===== src/rtl/d_register_bank_pkg.sv =====
// Shared types and default parameters for the register bank slice.
package reg_bank_pkg;

    // Scan controller states: IDLE accepts writes, SCAN streams every channel out.
    typedef enum logic {
        IDLE = 1'b0,
        SCAN = 1'b1
    } scan_state_e;

    localparam int DEF_WIDTH    = 8;
    localparam int DEF_CHANNELS = 4;
    localparam bit DEF_BYPASS   = 1'b1;

endpackage


===== src/rtl/d_register_bank_if.sv =====
// Write/read/scan bus of the register bank; master drives requests, slave is the bank.
interface d_register_bank_if
    import reg_bank_pkg::*;
#(
    parameter int WIDTH = DEF_WIDTH,
    parameter int AW    = $clog2(DEF_CHANNELS)
);
    logic             wr_valid;
    logic             wr_ready;
    logic [AW-1:0]    wr_addr;
    logic [WIDTH-1:0] wr_data;
    logic [AW-1:0]    rd_addr;
    logic [WIDTH-1:0] rd_q;
    logic [WIDTH-1:0] rd_notq;
    logic             scan_start;
    logic             scan_busy;
    logic             scan_valid;
    logic [WIDTH-1:0] scan_data;
    logic             scan_last;

    modport master (
        output wr_valid, wr_addr, wr_data, rd_addr, scan_start,
        input  wr_ready, rd_q, rd_notq, scan_busy, scan_valid, scan_data, scan_last
    );

    modport slave (
        input  wr_valid, wr_addr, wr_data, rd_addr, scan_start,
        output wr_ready, rd_q, rd_notq, scan_busy, scan_valid, scan_data, scan_last
    );
endinterface


===== src/rtl/d_register_bank_reg.sv =====
// One storage channel: WIDTH-bit register with load enable and synchronous clear.
module d_register
    import reg_bank_pkg::*;
#(
    parameter int WIDTH = DEF_WIDTH
) (
    input  logic             clk,
    input  logic             reset,
    input  logic             en_i,
    input  logic [WIDTH-1:0] d_i,
    output logic [WIDTH-1:0] q_o
);
    logic [WIDTH-1:0] data_d;
    logic [WIDTH-1:0] data_q;

    // Next value: load on enable, otherwise hold.
    always_comb begin
        data_d = data_q;
        if (en_i) begin
            data_d = d_i;
        end
    end

    // Storage flop; clear takes priority over a load in the same cycle.
    // NOTE: every channel is a real flop bank, so it can be cleared; this is not an inferred RAM.
    always_ff @(posedge clk) begin
        // NOTE: non-blocking so all channels and the FSM update from the same pre-edge values.
        if (reset) begin
            data_q <= '0;
        end else begin
            data_q <= data_d;
        end
    end

    assign q_o = data_q;
endmodule


===== src/rtl/d_register_bank.sv =====
// Register bank: CHANNELS x WIDTH storage, zero-latency read with optional
// write bypass, and a serial scan that dumps every channel one beat per cycle.
module d_register_bank
    import reg_bank_pkg::*;
#(
    parameter int WIDTH    = DEF_WIDTH,
    parameter int CHANNELS = DEF_CHANNELS,
    parameter bit BYPASS   = DEF_BYPASS
) (
    input logic               clk,
    input logic               reset,
    d_register_bank_if.slave  bus
);
    localparam int          AW       = $clog2(CHANNELS);
    localparam logic [AW-1:0] LAST_IDX = AW'(CHANNELS - 1);

    scan_state_e      state_q;
    logic [AW-1:0]    idx_q;
    logic [WIDTH-1:0] stored [CHANNELS];
    logic [CHANNELS-1:0] wr_en;
    logic             wr_fire;
    logic             bypass_hit;
    logic [WIDTH-1:0] rd_val;
    logic [WIDTH-1:0] scan_val;

    // Writes are only taken outside a scan, so the dump is a consistent snapshot.
    assign bus.wr_ready = (state_q == IDLE);
    assign wr_fire      = bus.wr_valid && bus.wr_ready;

    // One register per channel; an address beyond the last channel enables nothing.
    for (genvar g = 0; g < CHANNELS; g++) begin : g_ch
        assign wr_en[g] = wr_fire && (bus.wr_addr == AW'(g));

        d_register #(.WIDTH(WIDTH)) u_reg (
            .clk   (clk),
            .reset (reset),
            .en_i  (wr_en[g]),
            .d_i   (bus.wr_data),
            .q_o   (stored[g])
        );
    end

    // Forward the write data when it lands on the channel being read (reset discards it).
    assign bypass_hit = BYPASS && !reset && (|wr_en) && (bus.wr_addr == bus.rd_addr);

    // Read mux: unmapped addresses read as zero.
    always_comb begin
        // NOTE: default first so every path assigns rd_val and no latch is inferred.
        rd_val = '0;
        for (int i = 0; i < CHANNELS; i++) begin
            if (bus.rd_addr == AW'(i)) begin
                rd_val = stored[i];
            end
        end
        if (bypass_hit) begin
            rd_val = bus.wr_data;
        end
    end

    assign bus.rd_q    = rd_val;
    assign bus.rd_notq = ~rd_val;

    // Scan mux: selected channel while scanning, zero while idle.
    always_comb begin
        scan_val = '0;
        for (int i = 0; i < CHANNELS; i++) begin
            if (state_q == SCAN && idx_q == AW'(i)) begin
                scan_val = stored[i];
            end
        end
    end

    assign bus.scan_busy  = (state_q == SCAN);
    assign bus.scan_valid = (state_q == SCAN);
    assign bus.scan_data  = scan_val;
    assign bus.scan_last  = (state_q == SCAN) && (idx_q == LAST_IDX);

    // Scan controller: start from IDLE, walk idx over all channels, then drop back.
    always_ff @(posedge clk) begin
        if (reset) begin
            state_q <= IDLE;
            idx_q   <= '0;
        end else begin
            case (state_q)
                IDLE: begin
                    if (bus.scan_start) begin
                        state_q <= SCAN;
                        idx_q   <= '0;
                    end
                end
                SCAN: begin
                    if (idx_q == LAST_IDX) begin
                        state_q <= IDLE;
                        idx_q   <= '0;
                    end else begin
                        idx_q <= idx_q + AW'(1);
                    end
                end
                default: begin
                    state_q <= IDLE;
                    idx_q   <= '0;
                end
            endcase
        end
    end
endmodule


===== src/flat_wrapper.sv =====
// flat-port wrapper written by rule: the top's interface ports become plain ports
module d_register_bank_flat import reg_bank_pkg::*;
#(
    parameter int WIDTH    = DEF_WIDTH,
    parameter int CHANNELS = DEF_CHANNELS,
    parameter bit BYPASS   = DEF_BYPASS
)
  (clk, reset, bus_wr_valid, bus_wr_addr, bus_wr_data, bus_rd_addr, bus_scan_start, bus_wr_ready, bus_rd_q, bus_rd_notq, bus_scan_busy, bus_scan_valid, bus_scan_data, bus_scan_last);
  d_register_bank_if #(.WIDTH(WIDTH), .AW(2)) bus_i ();
  input logic clk;
  input logic reset;
  input wire logic [$bits(bus_i.wr_valid)-1:0] bus_wr_valid;
  input wire logic [$bits(bus_i.wr_addr)-1:0] bus_wr_addr;
  input wire logic [$bits(bus_i.wr_data)-1:0] bus_wr_data;
  input wire logic [$bits(bus_i.rd_addr)-1:0] bus_rd_addr;
  input wire logic [$bits(bus_i.scan_start)-1:0] bus_scan_start;
  output wire logic [$bits(bus_i.wr_ready)-1:0] bus_wr_ready;
  output wire logic [$bits(bus_i.rd_q)-1:0] bus_rd_q;
  output wire logic [$bits(bus_i.rd_notq)-1:0] bus_rd_notq;
  output wire logic [$bits(bus_i.scan_busy)-1:0] bus_scan_busy;
  output wire logic [$bits(bus_i.scan_valid)-1:0] bus_scan_valid;
  output wire logic [$bits(bus_i.scan_data)-1:0] bus_scan_data;
  output wire logic [$bits(bus_i.scan_last)-1:0] bus_scan_last;
  assign bus_i.wr_valid = bus_wr_valid;
  assign bus_i.wr_addr = bus_wr_addr;
  assign bus_i.wr_data = bus_wr_data;
  assign bus_i.rd_addr = bus_rd_addr;
  assign bus_i.scan_start = bus_scan_start;
  assign bus_wr_ready = bus_i.wr_ready;
  assign bus_rd_q = bus_i.rd_q;
  assign bus_rd_notq = bus_i.rd_notq;
  assign bus_scan_busy = bus_i.scan_busy;
  assign bus_scan_valid = bus_i.scan_valid;
  assign bus_scan_data = bus_i.scan_data;
  assign bus_scan_last = bus_i.scan_last;
  d_register_bank #(.WIDTH(WIDTH), .CHANNELS(CHANNELS), .BYPASS(BYPASS)) u_core (.clk(clk), .reset(reset), .bus(bus_i));
endmodule

===== config.mk =====
export PLATFORM = ihp-sg13g2
export DESIGN_NAME = d_register_bank_flat
export DESIGN_NICKNAME = d
export VERILOG_FILES = /design/src/rtl/d_register_bank_pkg.sv /design/src/rtl/d_register_bank_if.sv /design/src/rtl/d_register_bank_reg.sv /design/src/rtl/d_register_bank.sv /design/src/flat_wrapper.sv
export SDC_FILE = /design/constraint.sdc
export NUM_CORES = 1
export LEC_CHECK = 0
export BUFFER_PORTS_ARGS = -buffer_cell sg13g2_buf_4
export CORE_MARGIN = 20
export CORE_UTILIZATION = 51
export DETAILED_ROUTE_END_ITERATION = 10
export MAX_ROUTING_LAYER = Metal4
export PLACE_DENSITY = 0.76
export REMOVE_ABC_BUFFERS = 1
export SLEW_MARGIN = 20
export SYNTH_ARGS = -nofsm -noshare
export SYNTH_HDL_FRONTEND = slang
export SYNTH_SLANG_ARGS = --single-unit

===== constraint.sdc =====
create_clock -name clk -period 1.2 [get_ports clk]
set_clock_uncertainty 0.2 [all_clocks]
set_input_delay 0.18 -clock clk [delete_from_list [all_inputs] [get_ports clk]]
set_output_delay 0.18 -clock clk [all_outputs]
set_load 0.02 [all_outputs]

==> results_dict.tcl, run 1 <==
set metrics [dict create \
    clockRootBuffer "buf_4" \
    synth_cells 201 \
    synthDominantAreaCellType "dfrbpq_1" \
    io-pin-count 44 \
    cp.buffers_inverters 3 \
    post-route-period-util 1.30 \
    synth.avg_cell_area_um2 19.6 \
    timing.critical_path.fanout_max 8 \
    crit_arrival_ns 1.18 \
    detail_route.first_pass.iterations 4 \
    cts_made_buffers 9 \
    rr_endpoint "u_core.g_ch[3].u_reg.q_o[5]$_SDFFE_PP0P_" \
    largest_net_degree_at_the_start_of_global_routing 9 \
    cpMaxStageDelayCell "dfrbpq_2" \
    layout-drive-gt1-share 0.318 \
    synth.cell_area_um2 3930 \
    p_per_area_nw_per_um2 461 \
    route.detailed.vias_per_inst 5.48 \
    nWellTaps 0 \
    worst_r2r_path_depth 7 \
    wire_length_of_the_first_global_routing_pass_um 13200 \
    cp_slowest_stage_delay_ns 0.19 \
    tritoncts "built" \
    synthTopCellsByArea "dfrbpq_1 44%, mux4_1 15%, mux2_1 7.4%, a21oi_1 6.0%, nor2b_1 4.8%" \
    floorplan.rows 22 \
    final_core_util 0.791 \
    ys_types 26 \
    post-layout-total-power_mw 2.65 \
    fmax_ghz 0.640 \
    failed_checks "negative setup slack" \
    grt_setup_unrepaired "true" \
    fillCellCount 280 \
    swShare 0.180 \
    globalRouteOverflowTotal 0 \
    netSwitchingPower_mw 0.477 \
    reg_to_reg_setup_timing_slack_ns -0.05 \
    post_detailed_placement_half_perimeter_wirelength_um 6360 \
    wirelength_um 8540 \
    initial_util 0.541 \
    clock_power_share 0.216 \
    yosys.area.top_type_share 0.436 \
    static_leakage_nw 150 \
    h_tree_depth 3 \
    hold_path_startpoint "bus_wr_data[7]" \
    routedLengthmetal2_um 4570 \
    p_int_mw 2.17 \
    status "finished, violations left" \
    setup.worst_path.start_class "flip-flop" \
    synthFlopType "dfrbpq_1" \
    design.core.area_um2 7260 \
    final_setup_violating_endpoints 36 \
    seq_total_area_yosys 0.436 \
    synth.cells.most_frequent "35 x dfrbpq_1, 26 x a21oi_1, 24 x nand2_1, 21 x nor2b_1" \
    post-route-drc-count 0 \
    cp_cell_sequence "nand2b_2 > nor4_2 > buf_8 > buf_16 > nor2b_2 > a21o_1 > buf_4" \
    worst_hold_path_type "in2reg" \
    worst_skew_pair.late_latency_ns 0.23 \
    timing.critical_path.max_delay_family "simple AND/OR/NAND/NOR gates" \
    routed-via-count 1808 \
    period_minus_slack_ns 1.56 \
    wire_per_inst_um 25.9 \
    final.setup.tns_ns -6.63 \
    yosysWarnings 1 \
    antenna_violations_before_repair 0 \
    placed_cell_area_um2 5100 \
    worst-setup-path-type "reg2out" \
    routed_wire_length_on_metal3_um 3770 \
    report.final.slew_viol_count 0 \
    grt_pass1_vias 1991 \
    pre_cts_slack_ns -0.184 \
    metal4WireLength_um 207 \
    drtIter0Drc 73 \
    worst_hold_path.endpoint "u_core.g_ch[3].u_reg.q_o[7]$_SDFFE_PP0P_" \
    layout.cell_area.non_filler_um2 5750 \
    worst_pin_slew_ns 0.177 \
    grt.total_usage 0.105 \
    finalNetCount 343 \
    clk_pin_slew_worst_paths_ns 0.04 \
    drv.max_cap_violation_count 0 \
    die_height_um 128 \
    pwr-share-comb 0.166 \
    min_delay_path_depth 3 \
    p_seq_frac 0.617 \
    die_width_um 128 \
    worst_setup_path_end_kind "primary output" \
    die_area_um2 16300 \
    timing.critical_path.required_ns 0.82 \
    weighted_congestion_at_the_end_of_routability_driven_global_placement 0.650 \
    drtAntennaViolNets 0 \
    area_delta_synth_final_pct 46.1 \
    diodes 0 \
    max-vdd-ir-drop_v 0.00419 \
    tritoncts_num_sinks 35 \
    seq_cells_post_synth 35 \
    crit-reg2reg-launch "u_core.bus.scan_busy$_SDFF_PP0_" \
    number_of_max_fanout_violations_in_the_final_report 0 \
    yosysMostFrequentCell "dfrbpq_1" \
    normalized_max_slew_margin 0.930 \
    post-route-worst-setup-slack_ns -0.364 \
    max-clock-path-buffers 2 \
    port_buffers 43 \
    number_of_hold_violations_in_the_final_report 0 \
]
[final cells by class]
type,count,area [um2],area share
Tie cell,35,254,0.0442
Clock buffer,9,131,0.0227
Inverter,2,12.7,0.00221
Sequential cell,35,1720,0.299
Timing Repair Buffer,97,1550,0.269
Multi-Input combinational cell,147,2060,0.358
Clock inverter,5,27.2,0.00473
[sequential cells by signal (all words and copies together) (netlist names)]
signal and flops:
u_core.g_ch.u_reg.q_o 32, u_core.bus.scan_busy 1, u_core.idx_q 2
[metrics by stage]
stage / hold slack (ns) / cells
after floorplan: 0.0327 / 219
after global placement: 0.100 / 303
after detailed placement: 0.106 / 303
after CTS: 0.00948 / 327
after global routing: 0.00152 / 330
final: 0.0224 / 330
[worst reg2reg max path, stage delays in order (launching register included)]
cell and delay (ns):
dfrbpq_2 0.19, buf_1 0.08, buf_8 0.08, nor2b_2 0.05, and3_2 0.19, buf_8 0.10, mux2_1 0.15, nor2b_1 0.07
[cells by family (layout without fill, tap and decap cells)]
| family | after synthesis | after routing | synth area share |
|---|---|---|---|
| simple gates | 78 | 78 | 0.183 |
| buf+inv | 18 | 113 | 0.0549 |
| flops | 35 | 35 | 0.436 |
| mux | 32 | 32 | 0.229 |
| compound gates | 35 | 35 | 0.0881 |
| other cells | 1 | 35 | 0.00185 |
| xor+xnor | 2 | 2 | 0.00738 |
[routing by layer]
layer / up-vias / part of all wire / global-route usage
Metal2: 800 / 0.53 / 0.190
Metal1: 973 / - / -
Metal5: - / 0 / -
Metal3: 35 / 0.44 / 0.119
Metal4: 0 / 0.024 / 0.000292
[timing repair]
action,CTS,global route
hold endpoints to repair,18,0
resized for setup,21,27
setup endpoints to repair,40,56
setup buffers,1,3
hold buffers,9,0
pin swaps,12,7
cloned,0,0
[cell usage in the layout, fill, tap and decap left out, types with 8 or more instances in the layout]
master	synthesis	final
buf_4	0	43
tiehi	1	35
dfrbpq_1	35	33
buf_8	3	26
a21oi_1	26	20
nor2b_1	21	19
buf_1	11	19
nand2_1	24	18
mux4_1	16	16
mux2_1	16	16
dlygate4sd3_1	0	9
a21o_1	8	8
nand2b_1	8	8
[worst max-delay path by stage]
stage | start | to | slack [ns] | cells after the start
3_3_place_gp | u_core.bus.scan_busy$_SDFF_PP0_ | bus_scan_last | -0.14 | 5
5_1_grt | u_core.bus.scan_busy$_SDFF_PP0_ | bus_rd_q[6] | -0.42 | 7
4_1_cts | u_core.bus.scan_busy$_SDFF_PP0_ | bus_rd_q[3] | -0.37 | 7
2_1_floorplan | u_core.bus.scan_busy$_SDFF_PP0_ | bus_rd_notq[0] | -0.64 | 3
3_5_place_dp | bus_rd_addr[1] | bus_rd_q[2] | -0.18 | 7
6_report | u_core.bus.scan_busy$_SDFF_PP0_ | bus_rd_q[6] | -0.36 | 7
[power groups by stage]
stage          Sequential, mW  Clock (mW)  Combinational (mW)
2_1_floorplan            1.66           0               0.174
3_3_place_gp             1.65           0               0.363
3_5_place_dp             1.65           0               0.368
4_1_cts                  1.63       0.585               0.414
5_1_grt                  1.64       0.628               0.466
6_report                 1.63       0.573               0.440
No activity file was read; power rests on OpenSTA's default activity.
==> run 2, diff against run 1 <==
--- a/config.mk
+++ b/config.mk
@@ -12,6 +12,7 @@
 export MAX_ROUTING_LAYER = Metal4
 export PLACE_DENSITY = 0.76
 export REMOVE_ABC_BUFFERS = 1
+export SKIP_LAST_GASP = 1
 export SLEW_MARGIN = 20
 export SYNTH_ARGS = -nofsm -noshare
 export SYNTH_HDL_FRONTEND = slang
==> run 2 against run 1 <==
The run still ends with negative setup slack unresolved. Worst hold slack about the same. Critical path type unchanged. Via count down 0.83%. Clock-buffer cell count unchanged.
==> results_dict.tcl, run 2 (same netlist as run 1, synthesis figures left out) <==
set metrics [dict create \
    final_core_util 0.787 \
    period_minus_slack_ns 1.56 \
    grt_setup_unrepaired "true" \
    timing.critical_path.fanout_max 8 \
    clk_pin_slew_worst_paths_ns 0.04 \
    multi_input_comb_area_um2 2050 \
    diodes 0 \
    dp.cells 303 \
    worst_skew_pair.late_latency_ns 0.23 \
    detail_route.first_pass.iterations 4 \
    worst_hold_path_type "in2reg" \
    cts_made_buffers 9 \
    tritoncts "built" \
    layout-drive-gt1-share 0.309 \
    antenna_violations_before_repair 0 \
    grt-busiest-layer "Metal2" \
    area_delta_synth_final_pct 45.4 \
    area.sequential_um2 1720 \
    fillCellCount 286 \
    grt_pass1_vias 1991 \
    floorplan.rows 22 \
    tritoncts_num_sinks 35 \
    io-pin-count 44 \
    final_setup_violating_endpoints 37 \
    status "finished, violations left" \
    p_per_area_nw_per_um2 462 \
    die_area_um2 16300 \
    placed_cell_area_um2 5100 \
    globalRouteOverflowTotal 0 \
    layout.cell_area.non_filler_um2 5720 \
    drtAntennaViolNets 0 \
    final_common_cell "buf_4" \
    nWellTaps 0 \
    clockRootBuffer "buf_4" \
    fmax_ghz 0.640 \
    number_of_hold_violations_in_the_final_report 0 \
    largest_register_ffs 32 \
    post_detailed_placement_half_perimeter_wirelength_um 6360 \
    post-route-worst-setup-slack_ns -0.364 \
    finalNetCount 343 \
    wirelength_um 8530 \
    static_leakage_nw 150 \
    largest_net_degree_at_the_start_of_global_routing 9 \
    worst_setup_path_end_kind "primary output" \
    max-clock-path-buffers 2 \
    report.final.slew_viol_count 0 \
    drtIter0Drc 70 \
    globalRoutemetal4Util 0.000292 \
    max-vdd-ir-drop_v 0.00568 \
    setup.worst_path.start_class "flip-flop" \
    grt.total_usage 0.105 \
    post-route-period-util 1.30 \
    initial_util 0.541 \
    route.detailed.vias_per_inst 5.43 \
    die_height_um 128 \
    crit_arrival_ns 1.18 \
    worst_pin_slew_ns 0.177 \
    final_cells 330 \
    drv.max_cap_violation_count 0 \
    h_tree_depth 3 \
    die_width_um 128 \
    design.core.area_um2 7260 \
    wire_length_of_the_first_global_routing_pass_um 13200 \
    failed_checks "negative setup slack" \
    post-route-drc-count 0 \
    worst-setup-path-type "reg2out" \
    pre_cts_slack_ns -0.184 \
    weighted_congestion_at_the_end_of_routability_driven_global_placement 0.650 \
    wire_per_inst_um 25.9 \
    routed-via-count 1793 \
    timing.critical_path.required_ns 0.82 \
    most_frequent_cells_in_the_layout "45 x buf_4, 35 x tiehi, 33 x dfrbpq_1, 24 x buf_8" \
    number_of_max_fanout_violations_in_the_final_report 0 \
    grt.metal3_usage 0.119 \
    globalRoutemetal2Util 0.190 \
    normalized_max_slew_margin 0.929 \
    port_buffers 43 \
]
[run 2: cell types whose count changed in the layout (fill, tap and decap cells not counted)]
cell | before | now
inv_1 | 6 | 7
buf_8 | 26 | 24
inv_2 | 1 | 0
nand2_1 | 18 | 19
nand2_2 | 6 | 5
nor2b_1 | 19 | 20
buf_4 | 43 | 45
nor2b_2 | 6 | 5
[run 2: worst paths after layout]
| kind | from | end | slack (ns) | cells after the start |
|---|---|---|---|---|
| worst max-delay path | u_core.bus.scan_busy$_SDFF_PP0_ | bus_rd_q[6] | -0.36 | 7 |
| worst min-delay path | bus_wr_data[7] | u_core.g_ch[3].u_reg.q_o[7]$_SDFFE_PP0P_ | 0.02 | 3 |
| worst max register to register | u_core.bus.scan_busy$_SDFF_PP0_ | u_core.g_ch[3].u_reg.q_o[5]$_SDFFE_PP0P_ | -0.05 | 7 |
| worst min register to register | u_core.g_ch[2].u_reg.q_o[3]$_SDFFE_PP0P_ | u_core.g_ch[2].u_reg.q_o[3]$_SDFFE_PP0P_ | 0.11 | 2 |
[run 2: critical path, stage by stage (launching register included)]
cell	delay, ns
dfrbpq_2	0.19
nand2b_2	0.12
nor4_2	0.19
buf_8	0.14
buf_16	0.08
nor2b_2	0.04
a21o_1	0.11
buf_4	0.09
[run 2: metal layers]
metal / part of all wire / wire length (um)
Metal2: 0.54 / 4580
Metal3: 0.44 / 3750
Metal4: 0.023 / 200
Metal5: 0 / 0
[run 2: report_power, final]
| group | switching [mW] | internal, mW |
|---|---|---|
| logic | 0.174 | 0.261 |
| registers | 0.0154 | 1.62 |
| clock network | 0.286 | 0.287 |
[run 2: timing repair]
action	CTS	global route
pin swaps	12	7
resized for setup	20	23
endpoints found under the setup margin	40	56
hold buffers	9	0
hold endpoints to repair	18	0
setup buffers	1	3
[run 2: layout make-up]
cell class	count	share of cell area
tie	35	0.0444
clock buffer	9	0.0228
sequential	35	0.300
inverter	2	0.00190
clock inverter	5	0.00476
timing repair buffer	97	0.267
multi-input combinational	147	0.359
[run 2: per-stage QoR]
stage	TNS, ns	hold WS [ns]	power [mW]
2_1_floorplan	-12.92	0.0327	1.83
3_3_place_gp	-2.74	0.100	2.01
3_5_place_dp	-3.57	0.106	2.02
4_1_cts	-6.61	0.00948	2.63
5_1_grt	-9.63	0.00152	2.72
6_report	-6.64	0.0223	2.64
